[src/rtl/crc_feeder.sv]
// Queues data words and feeds them one at a time into the CRC engine's DATA/REFL port.
// The next write waits until the engine reports idle, so software can push words back-to-back.
module crc_feeder #(
  parameter int unsigned DEPTH = 4,
  parameter int unsigned CNTW  = 16,
  localparam int unsigned LW   = $clog2(DEPTH + 1),
  localparam int unsigned PW   = (DEPTH > 1) ? $clog2(DEPTH) : 1
) (
  input  logic            clk,
  input  logic            reset,
  input  logic            in_valid,
  output logic            in_ready,
  input  logic [31:0]     in_data,
  input  logic [1:0]      in_size,
  input  logic            in_refl,
  input  logic            flush,
  input  logic            crc_ready,
  output logic            crc_cs,
  output logic [1:0]      crc_rs,
  output logic [3:0]      crc_wrl,
  output logic [31:0]     crc_d,
  output logic [LW-1:0]   level,
  output logic [CNTW-1:0] words_done,
  output logic            idle
);

  typedef enum logic [1:0] {StIdle, StIssue, StWait} state_e;

  state_e        state_q;
  logic [31:0]   mem_data [DEPTH];
  logic [1:0]    mem_size [DEPTH];
  logic          mem_refl [DEPTH];
  logic [PW-1:0] wr_ptr_q, rd_ptr_q;
  logic [LW-1:0] level_q;
  logic          push, pop;

  function automatic logic [3:0] size_to_lanes(input logic [1:0] size);
    case (size)
      2'b00:   return 4'b0001;
      2'b01:   return 4'b0011;
      default: return 4'b1111;
    endcase
  endfunction

  assign in_ready = (level_q != LW'(DEPTH));
  // A push coinciding with flush is dropped along with the queue.
  assign push     = in_valid && in_ready && !flush;
  assign pop      = (state_q == StIdle) && (level_q != '0) && crc_ready && !flush;
  assign level    = level_q;
  assign idle     = (level_q == '0) && (state_q == StIdle) && crc_ready;

  always_ff @(posedge clk) begin
    if (push) begin
      mem_data[wr_ptr_q] <= in_data;
      mem_size[wr_ptr_q] <= in_size;
      mem_refl[wr_ptr_q] <= in_refl;
    end
  end

  always_ff @(posedge clk) begin
    if (reset) begin
      state_q    <= StIdle;
      wr_ptr_q   <= '0;
      rd_ptr_q   <= '0;
      level_q    <= '0;
      words_done <= '0;
      crc_cs     <= 1'b0;
      crc_rs     <= 2'b00;
      crc_wrl    <= 4'b0000;
      crc_d      <= 32'h0;
    end else begin
      if (flush) begin
        wr_ptr_q <= '0;
        rd_ptr_q <= '0;
        level_q  <= '0;
      end else begin
        if (push) wr_ptr_q <= wr_ptr_q + PW'(1);
        if (pop)  rd_ptr_q <= rd_ptr_q + PW'(1);
        level_q <= level_q + LW'(push) - LW'(pop);
      end

      unique case (state_q)
        StIdle: begin
          if (pop) begin
            crc_cs  <= 1'b1;
            crc_rs  <= {1'b1, mem_refl[rd_ptr_q]};
            crc_wrl <= size_to_lanes(mem_size[rd_ptr_q]);
            crc_d   <= mem_data[rd_ptr_q];
            state_q <= StIssue;
          end
        end
        StIssue: begin
          crc_cs     <= 1'b0;
          words_done <= words_done + CNTW'(1);
          state_q    <= StWait;
        end
        // Engine status only drops after the write edge, so skip one look at crc_ready.
        StWait: begin
          state_q <= StIdle;
        end
        default: begin
          crc_cs  <= 1'b0;
          state_q <= StIdle;
        end
      endcase
    end
  end

endmodule

[config.mk]
export PLATFORM = ihp-sg13g2
export DESIGN_NAME = crc_feeder
export DESIGN_NICKNAME = d
export VERILOG_FILES = /design/src/rtl/crc_feeder.sv
export SDC_FILE = /design/constraint.sdc
export NUM_CORES = 1
export LEC_CHECK = 0
export ABC_AREA = 0
export ABC_CLOCK_PERIOD_IN_PS = 950
export BUFFER_PORTS_ARGS = -buffer_cell sg13g2_buf_2
export CORE_UTILIZATION = 35
export CTS_BUF_LIST = sg13g2_buf_4
export CTS_CLUSTER_DIAMETER = 60
export DETAILED_ROUTE_END_ITERATION = 10
export GPL_TIMING_DRIVEN = 0
export PLACE_DENSITY_LB_ADDON = 0.05
export RECOVER_POWER = 50
export REMOVE_ABC_BUFFERS = 1
export SLEW_MARGIN = 20
export SYNTH_ARGS = -nofsm -noshare
export SYNTH_HDL_FRONTEND = slang
export SYNTH_SLANG_ARGS = --single-unit
[constraint.sdc]
create_clock -name clk -period 0.95 [get_ports clk]
set_input_delay 0.0475 -clock clk [delete_from_list [all_inputs] [get_ports clk]]
set_output_delay 0.0475 -clock clk [all_outputs]
set_load 0.1 [all_outputs]
[ihp-sg13g2_excerpts/config.mk]
# From ihp-sg13g2/config.mk (excerpt)
# A value set with ?= is a default, which the design's own settings replace.
export DONT_USE_CELLS += \
sg13g2_lgcp_1 \
sg13g2_sighold \
sg13g2_slgcp_1 \
sg13g2_dfrbp_2
export CORE_MARGIN ?= 17.5
export PLACE_DENSITY ?= 0.65
export MIN_ROUTING_LAYER    ?= Metal2
export MAX_ROUTING_LAYER    ?= Metal5
[ihp-sg13g2_excerpts/tech.lef]
# From ihp-sg13g2/lef/sg13g2_tech.lef (excerpt)
LAYER Metal1
  TYPE ROUTING ;
  DIRECTION HORIZONTAL ;
  PITCH 0.42 ;
  WIDTH 0.16 ;
END Metal1
LAYER Metal2
  TYPE ROUTING ;
  DIRECTION VERTICAL ;
  PITCH 0.48 ;
  WIDTH 0.20 ;
END Metal2
LAYER Metal3
  TYPE ROUTING ;
  DIRECTION HORIZONTAL ;
  PITCH 0.42 ;
  WIDTH 0.20 ;
END Metal3
LAYER Metal4
  TYPE ROUTING ;
  DIRECTION VERTICAL ;
  PITCH 0.48 ;
  WIDTH 0.20 ;
END Metal4
LAYER Metal5
  TYPE ROUTING ;
  DIRECTION HORIZONTAL ;
  PITCH 0.42 ;
  WIDTH 0.20 ;
END Metal5
# From ihp-sg13g2/lef/sg13g2_stdcell.lef (excerpt)
SITE CoreSite
  CLASS CORE ;
  SIZE 0.48 BY 3.78 ;
END CoreSite
[ihp-sg13g2_excerpts/setRC.tcl]
# From ihp-sg13g2/setRC.tcl (excerpt)
# kohm/um and pF/um, for estimates until the routed wires are extracted.
set_layer_rc -layer Metal2 -resistance 2.53519E-03 -capacitance 1.69121E-04
set_layer_rc -layer Metal3 -resistance 1.54329E-03 -capacitance 1.82832E-04
set_layer_rc -layer Metal4 -resistance 6.31424E-04 -capacitance 1.66454E-04
set_layer_rc -layer Metal5 -resistance 6.84051E-04 -capacitance 8.57431E-05
set_wire_rc -signal -resistance 2.07259E-03 -capacitance 1.73072E-04
set_wire_rc -clock -resistance 2.48603E-03 -capacitance 1.44812E-04
[ihp-sg13g2_excerpts/cells.lib]
/* An excerpt, not the whole library; the values are those that the flow read. Cells: for some kinds
   of gate, the type with the most instances after synthesis (run 1). It also covers part of the
   worst setup path after synthesis (run 1). Delay tables are given for some arcs of that path.
   Further tables are examples, with their first few index points only. Other cells, attributes and
   tables are omitted. */
/* ihp-sg13g2/lib/sg13g2_stdcell_typ_1p20V_25C.lib */
library (sg13g2_stdcell_typ_1p20V_25C) {
  delay_model : table_lookup;
  capacitive_load_unit (1,pf);
  leakage_power_unit : "1pW";
  time_unit : "1ns";
  voltage_unit : "1V";
  nom_temperature : 25;
  nom_voltage : 1.2;
  operating_conditions (sg13g2_stdcell_typ_1p20V_25C) {
    process : 1;
    temperature : 25;
    voltage : 1.2;
  }
  lu_table_template (TIMING_DELAY_7x7ds1) {
    variable_1 : input_net_transition;
    variable_2 : total_output_net_capacitance;
  }
  power_lut_template (passive_POWER_7x1ds1) {
    variable_1 : input_transition_time;
  }
  cell (sg13g2_a21oi_1) {
    area : 9.072;
    cell_leakage_power : 114.477;
    pin (Y) {
      direction : "output";
      function : "!((A1*A2)+B1)";
      max_capacitance : 0.3;
    }
    pin (A1) {
      direction : "input";
      capacitance : 0.00301392;
      rise_capacitance : 0.00298592;
      fall_capacitance : 0.00304192;
    }
    pin (A2) {
      direction : "input";
      capacitance : 0.00304949;
      rise_capacitance : 0.00309582;
      fall_capacitance : 0.00300316;
    }
    pin (B1) {
      direction : "input";
      capacitance : 0.00287829;
      rise_capacitance : 0.0029488;
      fall_capacitance : 0.00280779;
    }
  }
  cell (sg13g2_buf_8) {
    area : 23.5872;
    pin (X) {
      direction : "output";
      function : "A";
      max_capacitance : 2.4;
      timing () {
        related_pin : "A";
        timing_sense : positive_unate;
        timing_type : combinational;
        cell_rise (TIMING_DELAY_7x7ds1) {
          index_1 ("0.0186, 0.0966, 0.174, 0.3294, 0.6408, 1.263, 2.5074");
          index_2 ("0.001, 0.1872, 0.312, 0.5184, 0.864, 1.44, 2.4");
          values ( \
            "0.0558704, 0.128711, 0.172578, 0.244419, 0.365035, 0.565099, 0.898737", \
            "0.0936785, 0.167695, 0.211413, 0.283443, 0.403843, 0.604508, 0.938082", \
            "0.118276, 0.194256, 0.23788, 0.309986, 0.430223, 0.630608, 0.964049", \
            "0.153844, 0.234287, 0.277558, 0.348997, 0.468887, 0.668695, 1.00243", \
            "0.202884, 0.292883, 0.335451, 0.406911, 0.526009, 0.725633, 1.05896", \
            "0.269509, 0.377137, 0.419155, 0.489546, 0.608051, 0.806617, 1.13888", \
            "0.359444, 0.487487, 0.536873, 0.606497, 0.725066, 0.923544, 1.25452" \
          );
        }
      }
    }
    pin (A) {
      direction : "input";
      capacitance : 0.00856578;
      rise_capacitance : 0.00870885;
      fall_capacitance : 0.00842272;
    }
  }
  cell (sg13g2_dfrbpq_1) {
    area : 48.9888;
    cell_leakage_power : 510.516;
    pin (Q) {
      direction : "output";
      function : "IQ";
      max_capacitance : 0.3;
    }
    pin (CLK) {
      direction : "input";
      capacitance : 0.00276968;
      rise_capacitance : 0.00296935;
      fall_capacitance : 0.00253673;
      internal_power () {
        rise_power (passive_POWER_7x1ds1) {
          index_1 ("0.0186, 0.0966, 0.174");
          values ( \
            "0.0110468, 0.0106605, 0.0106869" \
          );
        }
      }
    }
    pin (D) {
      direction : "input";
      capacitance : 0.00141962;
      rise_capacitance : 0.00140953;
      fall_capacitance : 0.00142972;
    }
    pin (RESET_B) {
      direction : "input";
      capacitance : 0.00508666;
      rise_capacitance : 0.00509659;
      fall_capacitance : 0.00507838;
    }
    ff (IQ,IQN) {
      clear : "RESET_B'";
      clocked_on : "CLK";
      next_state : "D";
    }
  }
  cell (sg13g2_mux2_1) {
    area : 18.144;
    cell_leakage_power : 246.339;
    pin (X) {
      direction : "output";
      function : "(!S*A0)+(S*A1)";
      max_capacitance : 0.3;
    }
    pin (A0) {
      direction : "input";
      capacitance : 0.00278055;
      rise_capacitance : 0.00282301;
      fall_capacitance : 0.00273808;
    }
    pin (A1) {
      direction : "input";
      capacitance : 0.00288461;
      rise_capacitance : 0.0029269;
      fall_capacitance : 0.00284232;
    }
    pin (S) {
      direction : "input";
      capacitance : 0.00505031;
      rise_capacitance : 0.00509659;
      fall_capacitance : 0.00500403;
    }
  }
  cell (sg13g2_nand2_1) {
    area : 7.2576;
    cell_leakage_power : 81.2456;
    pin (Y) {
      direction : "output";
      function : "!(A*B)";
      max_capacitance : 0.3;
    }
    pin (A) {
      direction : "input";
      capacitance : 0.00288593;
      rise_capacitance : 0.00292764;
      fall_capacitance : 0.00284422;
    }
    pin (B) {
      direction : "input";
      capacitance : 0.00297812;
      rise_capacitance : 0.00309603;
      fall_capacitance : 0.0028602;
    }
  }
  cell (sg13g2_nor4_1) {
    area : 10.8864;
    pin (Y) {
      direction : "output";
      function : "!(A+B+C+D)";
      max_capacitance : 0.3;
      timing () {
        related_pin : "C";
        timing_sense : negative_unate;
        timing_type : combinational;
        cell_rise (TIMING_DELAY_7x7ds1) {
          index_1 ("0.0186, 0.0966, 0.174, 0.3294, 0.6408, 1.263, 2.5074");
          index_2 ("0.001, 0.0234, 0.039, 0.0648, 0.108, 0.18, 0.3");
          values ( \
            "0.0976314, 0.364548, 0.54786, 0.850522, 1.35733, 2.20188, 3.60953", \
            "0.121566, 0.390387, 0.574334, 0.877756, 1.38513, 2.22972, 3.63807", \
            "0.138547, 0.414868, 0.598958, 0.902999, 1.41077, 2.25563, 3.66303", \
            "0.163263, 0.464243, 0.65016, 0.954189, 1.46602, 2.3075, 3.71508", \
            "0.196513, 0.553397, 0.750414, 1.06015, 1.56927, 2.41505, 3.82401", \
            "0.248166, 0.692321, 0.918785, 1.25439, 1.78005, 2.62844, 4.03674", \
            "0.331906, 0.897811, 1.17703, 1.5711, 2.1554, 3.04668, 4.46944" \
          );
        }
      }
    }
    pin (A) {
      direction : "input";
      capacitance : 0.00298675;
      rise_capacitance : 0.0029524;
      fall_capacitance : 0.00302109;
    }
    pin (B) {
      direction : "input";
      capacitance : 0.003003;
      rise_capacitance : 0.00299387;
      fall_capacitance : 0.00301212;
    }
    pin (C) {
      direction : "input";
      capacitance : 0.00297233;
      rise_capacitance : 0.00298617;
      fall_capacitance : 0.00295848;
    }
    pin (D) {
      direction : "input";
      capacitance : 0.00283259;
      rise_capacitance : 0.00292446;
      fall_capacitance : 0.00274073;
    }
  }
}
* Word level (Yosys, flattened, before mapping)
Memories as Yosys holds them, arrays and structs flattened. A register that Yosys moved wholly into a read port is not among the register bits.
Cells that the tools add are included.
** Cells by class
- Add/subtract/negate cells :: 5
- Equality and inequality tests :: 5
- Multiplexer cells :: 9
- Bitwise operators :: 1
- Reductions and logical operators :: 15
** Operators with widths (number)
- $add A16 B1 Y16 const B :: 1
- $pmux W4 S2 :: 1
- $logic_and A1 B1 Y1 :: 7
- $mux W2 :: 3
- $add A2 B1 Y2 const B :: 2
- $eq A2 B1 Y1 const B :: 2
- $logic_not A2 Y1 :: 2
- $pmux W2 S2 :: 1
- $reduce_and A2 Y1 :: 2
- $add A3 B1 Y3 :: 1
- $logic_not A3 Y1 :: 1
- $mux W1 :: 3
- $ne A3 B3 Y1 const B :: 1
- $reduce_bool A3 Y1 :: 1
- $sub A3 B1 Y3 :: 1
- $eq A2 B2 Y1 const B :: 1
- $ne A2 B2 Y1 const B :: 1
- $pmux W1 S2 :: 1
- $reduce_or A2 Y1 :: 1
- $logic_not A1 Y1 :: 1
- $not A1 Y1 :: 1
** Word-level totals
- Register bits :: 32
- RAM bits :: 140
- Bits of input ports :: 40
- Output and inout port bits :: 60
- Word-level logic and storage cells :: 46
- Memories :: 3
** Memories
- mem_data :: depth 4, width 32, read ports 1, clocked after memory_dff 1, wr ports 1, line 30 : logic [31:0] mem_data [DEPTH];
- mem_size :: depth 4, width 2, read ports 1, clocked after memory_dff 1, wr ports 1, line 31 : logic [1:0] mem_size [DEPTH];
- mem_refl :: depth 4, width 1, read ports 1, clocked after memory_dff 1, wr ports 1, line 32 : logic mem_refl [DEPTH];

* Depth between registers and ports, before layout
Gate-level depths: netlist (run 1).
- Word-level depth :: 6
- Depth in mapped cells :: 8
- Depth with buffers taken out :: 4

* Least setup slack after synthesis (run 1)
Ideal clock, no wire load.
- Kind :: register to register
- From :: reg level_q[0], in the netlist level[0]
- To :: mem mem_data[0][10]
- Arrival :: 1.338 ns
- Data required time :: 0.828 ns
- Setup slack :: -0.509 ns
- Cell stages (with the launch flop) :: 8
- Path buffers :: 3
- Period minus slack after synthesis :: 1.459 ns
- Cells stage by stage :: dfrbpq_1 -> buf_8 -> or2_2 -> nor2_2 -> nor4_1 -> buf_8 -> buf_16 -> mux2_1
** On the way
- Cells in the longest elaborated chain, start to end :: 5
** Ends and longest elaborated chain
- start: declaration :: line 34 : logic [LW-1:0] level_q;
- start signal: assignment :: line 79 : level_q <= level_q + LW'(push) - LW'(pop);
- $ne A3 B3 Y1 :: line 45 : assign in_ready = (level_q != LW'(DEPTH));
- $logic_and A1 B1 Y1 (2 in series) :: line 47 : assign push = in_valid && in_ready && !flush;
- $mux W1 :: line 53 : if (push) begin
- $mux W1 (implied by the code) :: line 54 : mem_data[wr_ptr_q] <= in_data;
- end: declaration :: line 30
Every way passes these cells.

* Worst setup path after layout (run 1)
- From :: reg level_q[0], in the netlist level[0]
- To :: mem mem_data[1][13]
The elaborated chain is that of the path after synthesis.

* Cells and area after synthesis (run 1), for the excerpt's cell types
** Cells by type
- dfrbpq_1 :: number 204, area of all instances 9993.7 µm²
- mux2_1 :: number 143, area of all instances 2594.6 µm²
- nand2_1 :: number 77, area of all instances 558.8 µm²
- a21oi_1 :: number 45, area of all instances 408.2 µm²
- buf_8 :: number 23, area of all instances 542.5 µm²
- nor4_1 :: number 1, area of all instances 10.9 µm²
- other types (30) :: number 174, area of all instances 2875.8 µm²
- total :: number 667, area of all instances 16984.6 µm²

* Worst setup path after synthesis (run 1), arc by arc
Ideal clock, no wire load.
** Start of the path
- Kind :: register to register
- Launch clock arrival :: 0.0000 ns
** Arc by arc
- dfrbpq_1 :: arc CLK -> Q, edges rise -> rise, input transition 0.0000 ns, fanout 2, load 0.1087 pF, arc delay 0.4492 ns
- buf_8 :: arc A -> X, edges rise -> rise, input transition 0.4451 ns, fanout 8, load 0.0227 pF, arc delay 0.1818 ns
- or2_2 :: arc A -> X, edges rise -> rise, input transition 0.0436 ns, fanout 2, load 0.0093 pF, arc delay 0.0929 ns
- nor2_2 :: arc B -> Y, edges rise -> fall, input transition 0.0340 ns, fanout 2, load 0.0058 pF, arc delay 0.0303 ns
- nor4_1 :: arc C -> Y, edges fall -> rise, input transition 0.0417 ns, fanout 1, load 0.0087 pF, arc delay 0.1968 ns
- buf_8 :: arc A -> X, edges rise -> rise, input transition 0.2081 ns, fanout 8, load 0.0775 pF, arc delay 0.1577 ns
- buf_16 :: arc A -> X, edges rise -> rise, input transition 0.0580 ns, fanout 10, load 0.0510 pF, arc delay 0.0850 ns
- mux2_1 :: arc S -> X, edges rise -> fall, input transition 0.0283 ns, fanout 1, load 0.0014 pF, arc delay 0.1440 ns
** At the end point
- Arrival :: 1.3376 ns
- Data required time :: 0.8284 ns
- Setup slack :: -0.5093 ns

==> results of run 1 <==
## per-layer routing
layer	vias to the layer above	GRT usage [%]	routed length, um
Metal1	3341	-	-
Metal2	2826	18.20	19750
Metal3	52	11.65	15880
Metal4	0	0	207
Metal5	-	0	0
## cell usage in the layout, fill, tap and decap left out, types with 3 or more instances in the layout
master,count
tiehi,204
dfrbpq_1,190
mux2_1,143
buf_2,103
nand2_2,58
buf_4,57
buf_1,50
a21oi_2,39
buf_8,38
dlygate4sd3_1,38
buf_16,37
mux4_1,35
nand2_1,19
nor2_1,14
dfrbpq_2,14
inv_1,11
o21ai_1,11
nand4_1,9
inv_4,8
a21oi_1,8
xnor2_1,8
nor2_2,7
inv_2,6
nand3b_1,5
nor2b_1,5
nand3_1,4
nand2b_1,4
nor3_2,4
or3_1,3
and4_2,3
and2_1,3
## area by class of cell
type	instances	area, um2	share of cell area, %
clock buffer	41	595.1	2.538
clock inverter	15	141.5	0.6035
inverter	11	67.13	0.2863
multi-input combinational	399	6423	27.39
sequential	204	10020	42.72
tie	204	1481	6.313
timing repair buffer	282	4725	20.15
## logic make-up (layout without fill, tap and decap cells)
kind of cell	count (synthesis)	in the layout	share of synthesized area [%]
buffers and inverters	63	349	6.143
multiplexers	178	178	23.13
other	1	204	0.04273
AND/OR/NAND/NOR	149	149	7.510
AO/OA/AOI/OAI	62	62	3.483
flip-flops	204	204	58.84
XOR/XNOR	10	10	0.8546
## power breakdown
| group | switching [W] | total (W) | internal, W |
|---|---|---|---|
| clock | 0.00219 | 0.00391 | 0.00172 |
| sequential | 0.000232 | 0.0127 | 0.0124 |
| combinational | 0.000669 | 0.00158 | 0.000915 |
| total | 0.00309 | 0.0182 | 0.0151 |
## state kept, by name, indices dropped and copies added, names as in the netlist, named ones only
signal and count:
crc_cs 1, crc_d 32, crc_rs 1, crc_wrl 3, level 3, mem_data 128
mem_refl 4, mem_size 8, rd_ptr_q 2, state_q 2, words_done 16, wr_ptr_q 2
## how the worst max path moves through the flow
stage,start,endpoint,cells past startpoint
after floorplan,level[0],mem_data[0][0],4
after global placement,level[0],mem_data[0][14],4
after detailed placement,level[0],mem_data[0][13],8
after CTS,level[0],mem_data[0][13],8
after global routing,level[0],mem_data[3][22],9
final,level[0],mem_data[1][13],9
## critical path, delay by kind of cell (launching register included)
family                 cells  cell delay, ns
AOI/OAI and AO/OA          1            0.08
and+or+nand+nor            2            0.21
buffers and inverters      5            0.41
DFF                        1            0.20
muxes                      1            0.15
## what timing repair did
item                       CTS  global route
hold endpoints to repair   147             4
hold buffers                37             1
resized for setup          285            85
setup buffers               75            33
cloned                       0             0
pin swaps                   41            42
setup endpoints to repair  200           215
## per-stage QoR
| stage | hold WS (ns) | instance area (um2) | TNS (ns) | util (%) |
|---|---|---|---|---|
| after floorplan | 0.1002 | 17470 | -271.13 | - |
| after global placement | 0.2637 | 18370 | -481.80 | 38.79 |
| after detailed placement | 0.2682 | 18760 | -144.00 | 39.60 |
| after CTS | -0.1346 | 22830 | -21.55 | 48.20 |
| after global routing | 0.02985 | 23450 | -42.38 | 49.51 |
| final | 0.04138 | 23450 | -28.98 | 49.51 |
==> impl_metrics.json, run 1 <==
{
  "run_status": "finished, violations left",
  "violations": "setup timing",
  "die_y_um": 255.3,
  "syn_avg_cell_area_um2": 25.46,
  "track_usage_pct": 7.301,
  "htree_levels": 3,
  "ir_drop_mv": 15.85,
  "route.detailed.drc": 0,
  "p_leak_nw": 1677,
  "grt_pass1_vias": 6802,
  "gp_congestion": 0.4860,
  "drv_fanout": 0,
  "overflow": 0,
  "stdcell_count": 1156,
  "synth-seq-cells": 204,
  "ys_warn_count": 1,
  "fin_crit_sh_pct": 123.1,
  "yosysTopAreaCell": "dfrbpq_1",
  "wirelength_um": 35840,
  "critPathCaptureType": "register",
  "cp-start-kind": "register",
  "fin_crit_ns": 1.169,
  "antenna_found_initial": 0,
  "worst_r2r_path_depth": 9,
  "rsz0062_at_grt": "yes",
  "setup_viol": 194,
  "grt_pass1_wl_um": 53490,
  "drt_iter0_markers": 298,
  "portBuffers": 99,
  "dieArea_um2": 65170,
  "tapCellCount": 0,
  "hold_violations": 0,
  "synth_area_um2": 16980,
  "hold_class": "in2reg",
  "fillCellCount": 2633,
  "cpPeakStageDelay_ns": 0.20,
  "rows": 57,
  "power.total_w": 0.01816,
  "vias": 6219,
  "synth_cell_types": 36,
  "crit_chain": "buf_8 > nor2_2 > buf_1 > a21oi_2 > nor2b_2 > buf_8 > buf_16 > buf_16 > mux2_1",
  "ys_top_cells_by_area": "dfrbpq_1 (59%), mux2_1 (15%), mux4_1 (7.9%)",
  "tightest_slew_ns": 0.3375,
  "finClkSkew_ns": 0.01717,
  "placedCellCount": 970,
  "worstSkewPairLatency_ns": 0.37,
  "power_density_nw_per_um2": 774.2,
  "syn_inst": 667,
  "clkSinkCount": 204,
  "initial_core_util_pct": 35.86,
  "synthToLayoutAreaGrowth_pct": 38.07,
  "core_um2": 47370,
  "crit_arrival_ns": 1.42,
  "holdPathStages": 4,
  "r2r_start": "level[0]",
  "yosys.cell_count.top_type": "dfrbpq_1",
  "wl_per_cell_um": 31.01,
  "hold-path-endpoint": "level[1]",
  "min-delay-start": "in_valid",
  "clk_transition_reported_paths_ns": 0.05,
  "diodes": 0,
  "cp_max_fo": 8,
  "numCtsBuffers": 40,
  "detail-route-antenna-nets": 0,
  "drv_cap": 0,
  "cp_data_required_time_ns": 1.20,
  "grt_start_max_net_pins": 9,
  "rr_endpoint": "mem_data[1][13]",
  "nets": 1182,
  "reg2reg_setup_slack_ns": -0.22,
  "place_ws_ns": -1.232,
  "vias_per_cell": 5.380,
  "drt_pass1_iterations": 4,
  "layout-drive-gt1-share_pct": 33.13,
  "io_pins": 100,
  "root_buffer": "buf_4",
  "cp_slowest_cell": "dfrbpq_2",
  "yosysTopAreaCellShare_pct": 58.84,
  "synth.yosys.seq_area_share_pct": 58.84,
  "synth_top_flop_cell": "dfrbpq_1",
  "cts_tree": "done",
  "fmax_ghz": 0.8553,
  "worst_slack_ns": -0.2192,
  "slew_violations": 0,
  "synth_common_cells": "dfrbpq_1 (204), mux2_1 (143), nand2_1 (77)",
  "die_x_um": 255.3,
  "worstSetupPathType": "reg2reg",
  "clk_path_buf_depth": 3,
  "slew_headroom_pct": 86.54,
  "dp_hpwl_um": 24410
}
Note: power is estimated with default switching activity, not from simulation.
==> inputs of run 2 (changes only) <==
--- a/config.mk
+++ b/config.mk
@@ -6,7 +6,7 @@
 export NUM_CORES = 1
 export LEC_CHECK = 0
 export ABC_AREA = 0
-export ABC_CLOCK_PERIOD_IN_PS = 950
+export ABC_CLOCK_PERIOD_IN_PS = 900
 export BUFFER_PORTS_ARGS = -buffer_cell sg13g2_buf_2
 export CORE_UTILIZATION = 35
 export CTS_BUF_LIST = sg13g2_buf_4
==> constraint.sdc (replaced) <==
create_clock -name clk -period 0.9 [get_ports clk]
set_input_delay 0.045 -clock clk [delete_from_list [all_inputs] [get_ports clk]]
set_output_delay 0.045 -clock clk [all_outputs]
set_load 0.1 [all_outputs]
==> impl_metrics.json, run 2 (synthesis results as in run 1) <==
{
  "p_clk_share_pct": 21.6,
  "synthToLayoutAreaGrowth_pct": 40.59,
  "dp_hpwl_um": 24410,
  "p_leak_nw": 1668,
  "layout-drive-gt1-share_pct": 33.22,
  "critPathCaptureType": "register",
  "ir_drop_mv": 16.28,
  "clk_transition_reported_paths_ns": 0.05,
  "vias": 6201,
  "portBuffers": 99,
  "cp-start-kind": "register",
  "drt_pass1_iterations": 4,
  "worst_r2r_path_depth": 9,
  "hold_violations": 0,
  "fillCellCount": 2593,
  "final_common_cell": "tiehi",
  "overflow": 0,
  "io_pins": 100,
  "grt_start_max_net_pins": 9,
  "pwr-share-comb_pct": 8.8,
  "reg2reg_setup_slack_ns": -0.27,
  "track_usage_pct": 7.317,
  "finClkSkew_ns": 0.01810,
  "multi_input_area_um2": 6428,
  "dieArea_um2": 65170,
  "numCtsBuffers": 40,
  "rsz0062_at_grt": "yes",
  "htree_levels": 3,
  "clkSinkCount": 204,
  "run_status": "finished, violations left",
  "worstSkewPairLatency_ns": 0.37,
  "slew_headroom_pct": 86.02,
  "worstSetupPathType": "reg2reg",
  "switching_share_pct": 17.09,
  "wirelength_metal2_um": 19920,
  "violations": "setup timing",
  "hold_slack_ns": 0.03741,
  "cp_top_family": "buffers and inverters",
  "die_y_um": 255.3,
  "root_buffer": "buf_4",
  "placedCellCount": 970,
  "tapCellCount": 0,
  "drv_fanout": 0,
  "hold_class": "in2reg",
  "rows": 57,
  "cp_max_fo": 8,
  "final_cell_mix": "tiehi (204), dfrbpq_1 (193), mux2_1 (143)",
  "dr_wl_metal3_um": 15870,
  "holdPathStages": 4,
  "vias_per_cell": 5.364,
  "nets": 1182,
  "wirelength_um": 35950,
  "detail-route-antenna-nets": 0,
  "power.internal_w": 0.01592,
  "pwr-share-seq_pct": 69.6,
  "cp_slowest_cell": "dfrbpq_2",
  "antenna_found_initial": 0,
  "die_x_um": 255.3,
  "wl_per_cell_um": 31.10,
  "cts_tree": "done",
  "crit_arrival_ns": 1.42,
  "rr_endpoint": "mem_data[1][13]",
  "stdcell_count": 1156,
  "grt_pass1_vias": 6826,
  "grt_pass1_wl_um": 53670,
  "gp_congestion": 0.4860,
  "crit_chain": "buf_8 > nor2_2 > buf_1 > a21oi_2 > nor2b_2 > buf_8 > buf_16 > buf_16 > mux2_1",
  "cpPeakStageDelay_ns": 0.20,
  "min-delay-start": "in_valid",
  "fin_crit_ns": 1.171,
  "p_switching_w": 0.003283,
  "cp_data_required_time_ns": 1.15,
  "setup_viol": 198,
  "diodes": 0,
  "power.total_w": 0.01921,
  "slew_violations": 0,
  "drv_cap": 0,
  "worst_slack_ns": -0.2712,
  "largest-register": "mem_data",
  "drt_iter0_markers": 323,
  "clk_path_buf_depth": 3,
  "largest_reg_flops": 128,
  "route.detailed.drc": 0,
  "fmax_ghz": 0.8538,
  "core_um2": 47370,
  "tightest_slew_ns": 0.3506,
  "largestRegisters": "mem_data x128, crc_d x32, words_done x16",
  "top_layer_used": "Metal4",
  "fin_crit_sh_pct": 130.1,
  "r2r_start": "level[0]",
  "routed-wl-metal4_um": 167,
  "initial_core_util_pct": 35.86,
  "regArea_um2": 10010,
  "power_density_nw_per_um2": 804.3,
  "path_buf_inv": 5,
  "hold-path-endpoint": "level[1]"
}
-- run 2: per-layer routing --
metal	vias to the layer above	global-route usage, %
Metal5	-	0
Metal3	34	11.65
Metal2	2829	18.27
Metal4	0	0
Metal1	3338	-
-- run 2: area by class of cell --
cell class / count / share of cell area (%)
Inverter: 11 / 0.2811
Clock inverter: 15 / 0.5927
Multi-Input combinational cell: 399 / 26.92
Timing Repair Buffer: 282 / 21.58
Tie cell: 204 / 6.200
Sequential cell: 204 / 41.93
Clock buffer: 41 / 2.492
-- run 2: how the worst max path moves through the flow --
| stage | start | endpoint | slack (ns) | cells after the start |
|---|---|---|---|---|
| finish | level[0] | mem_data[1][13] | -0.27 | 9 |
| global route | level[0] | mem_data[3][22] | -0.34 | 9 |
| CTS | level[0] | mem_data[0][13] | -0.25 | 8 |
| detailed placement | level[0] | mem_data[0][13] | -1.28 | 8 |
| global placement | level[0] | mem_data[0][14] | -4.93 | 4 |
| floorplan | level[0] | mem_data[0][0] | -2.62 | 4 |
-- run 2: worst register-to-register path, stage by stage, from the launching register on --
cell	delay (ns)
dfrbpq_2	0.20
buf_8	0.07
nor2_2	0.04
buf_1	0.07
a21oi_2	0.08
nor2b_2	0.17
buf_8	0.11
buf_16	0.08
buf_16	0.08
mux2_1	0.15
-- run 2: power groups by stage --
stage	logic [W]	clock network, W	registers, W
6_report	0.00170	0.00415	0.0134
2_1_floorplan	0.000854	0	0.0136
4_1_cts	0.00162	0.00422	0.0134
3_5_place_dp	0.00125	0	0.0135
5_1_grt	0.00183	0.00463	0.0134
3_3_place_gp	0.00129	0	0.0135
-- run 2: stage by stage --
stage	cell area [um2]	setup TNS (ns)	setup WS (ns)	util, %
6_report	23880	-39.48	-0.2712	50.41
3_5_place_dp	18760	-153.98	-1.282	39.60
2_1_floorplan	17470	-281.31	-2.619	-
4_1_cts	22960	-31.36	-0.2519	48.48
5_1_grt	23880	-53.31	-0.3399	50.41
3_3_place_gp	18370	-491.71	-4.927	38.79
-- run 2: timing repair --
action,CTS,global route
hold buffers,38,1
resized for setup,305,127
pin swaps,46,40
hold endpoints to repair,147,4
endpoints found under the setup margin,215,248
setup buffers,77,31
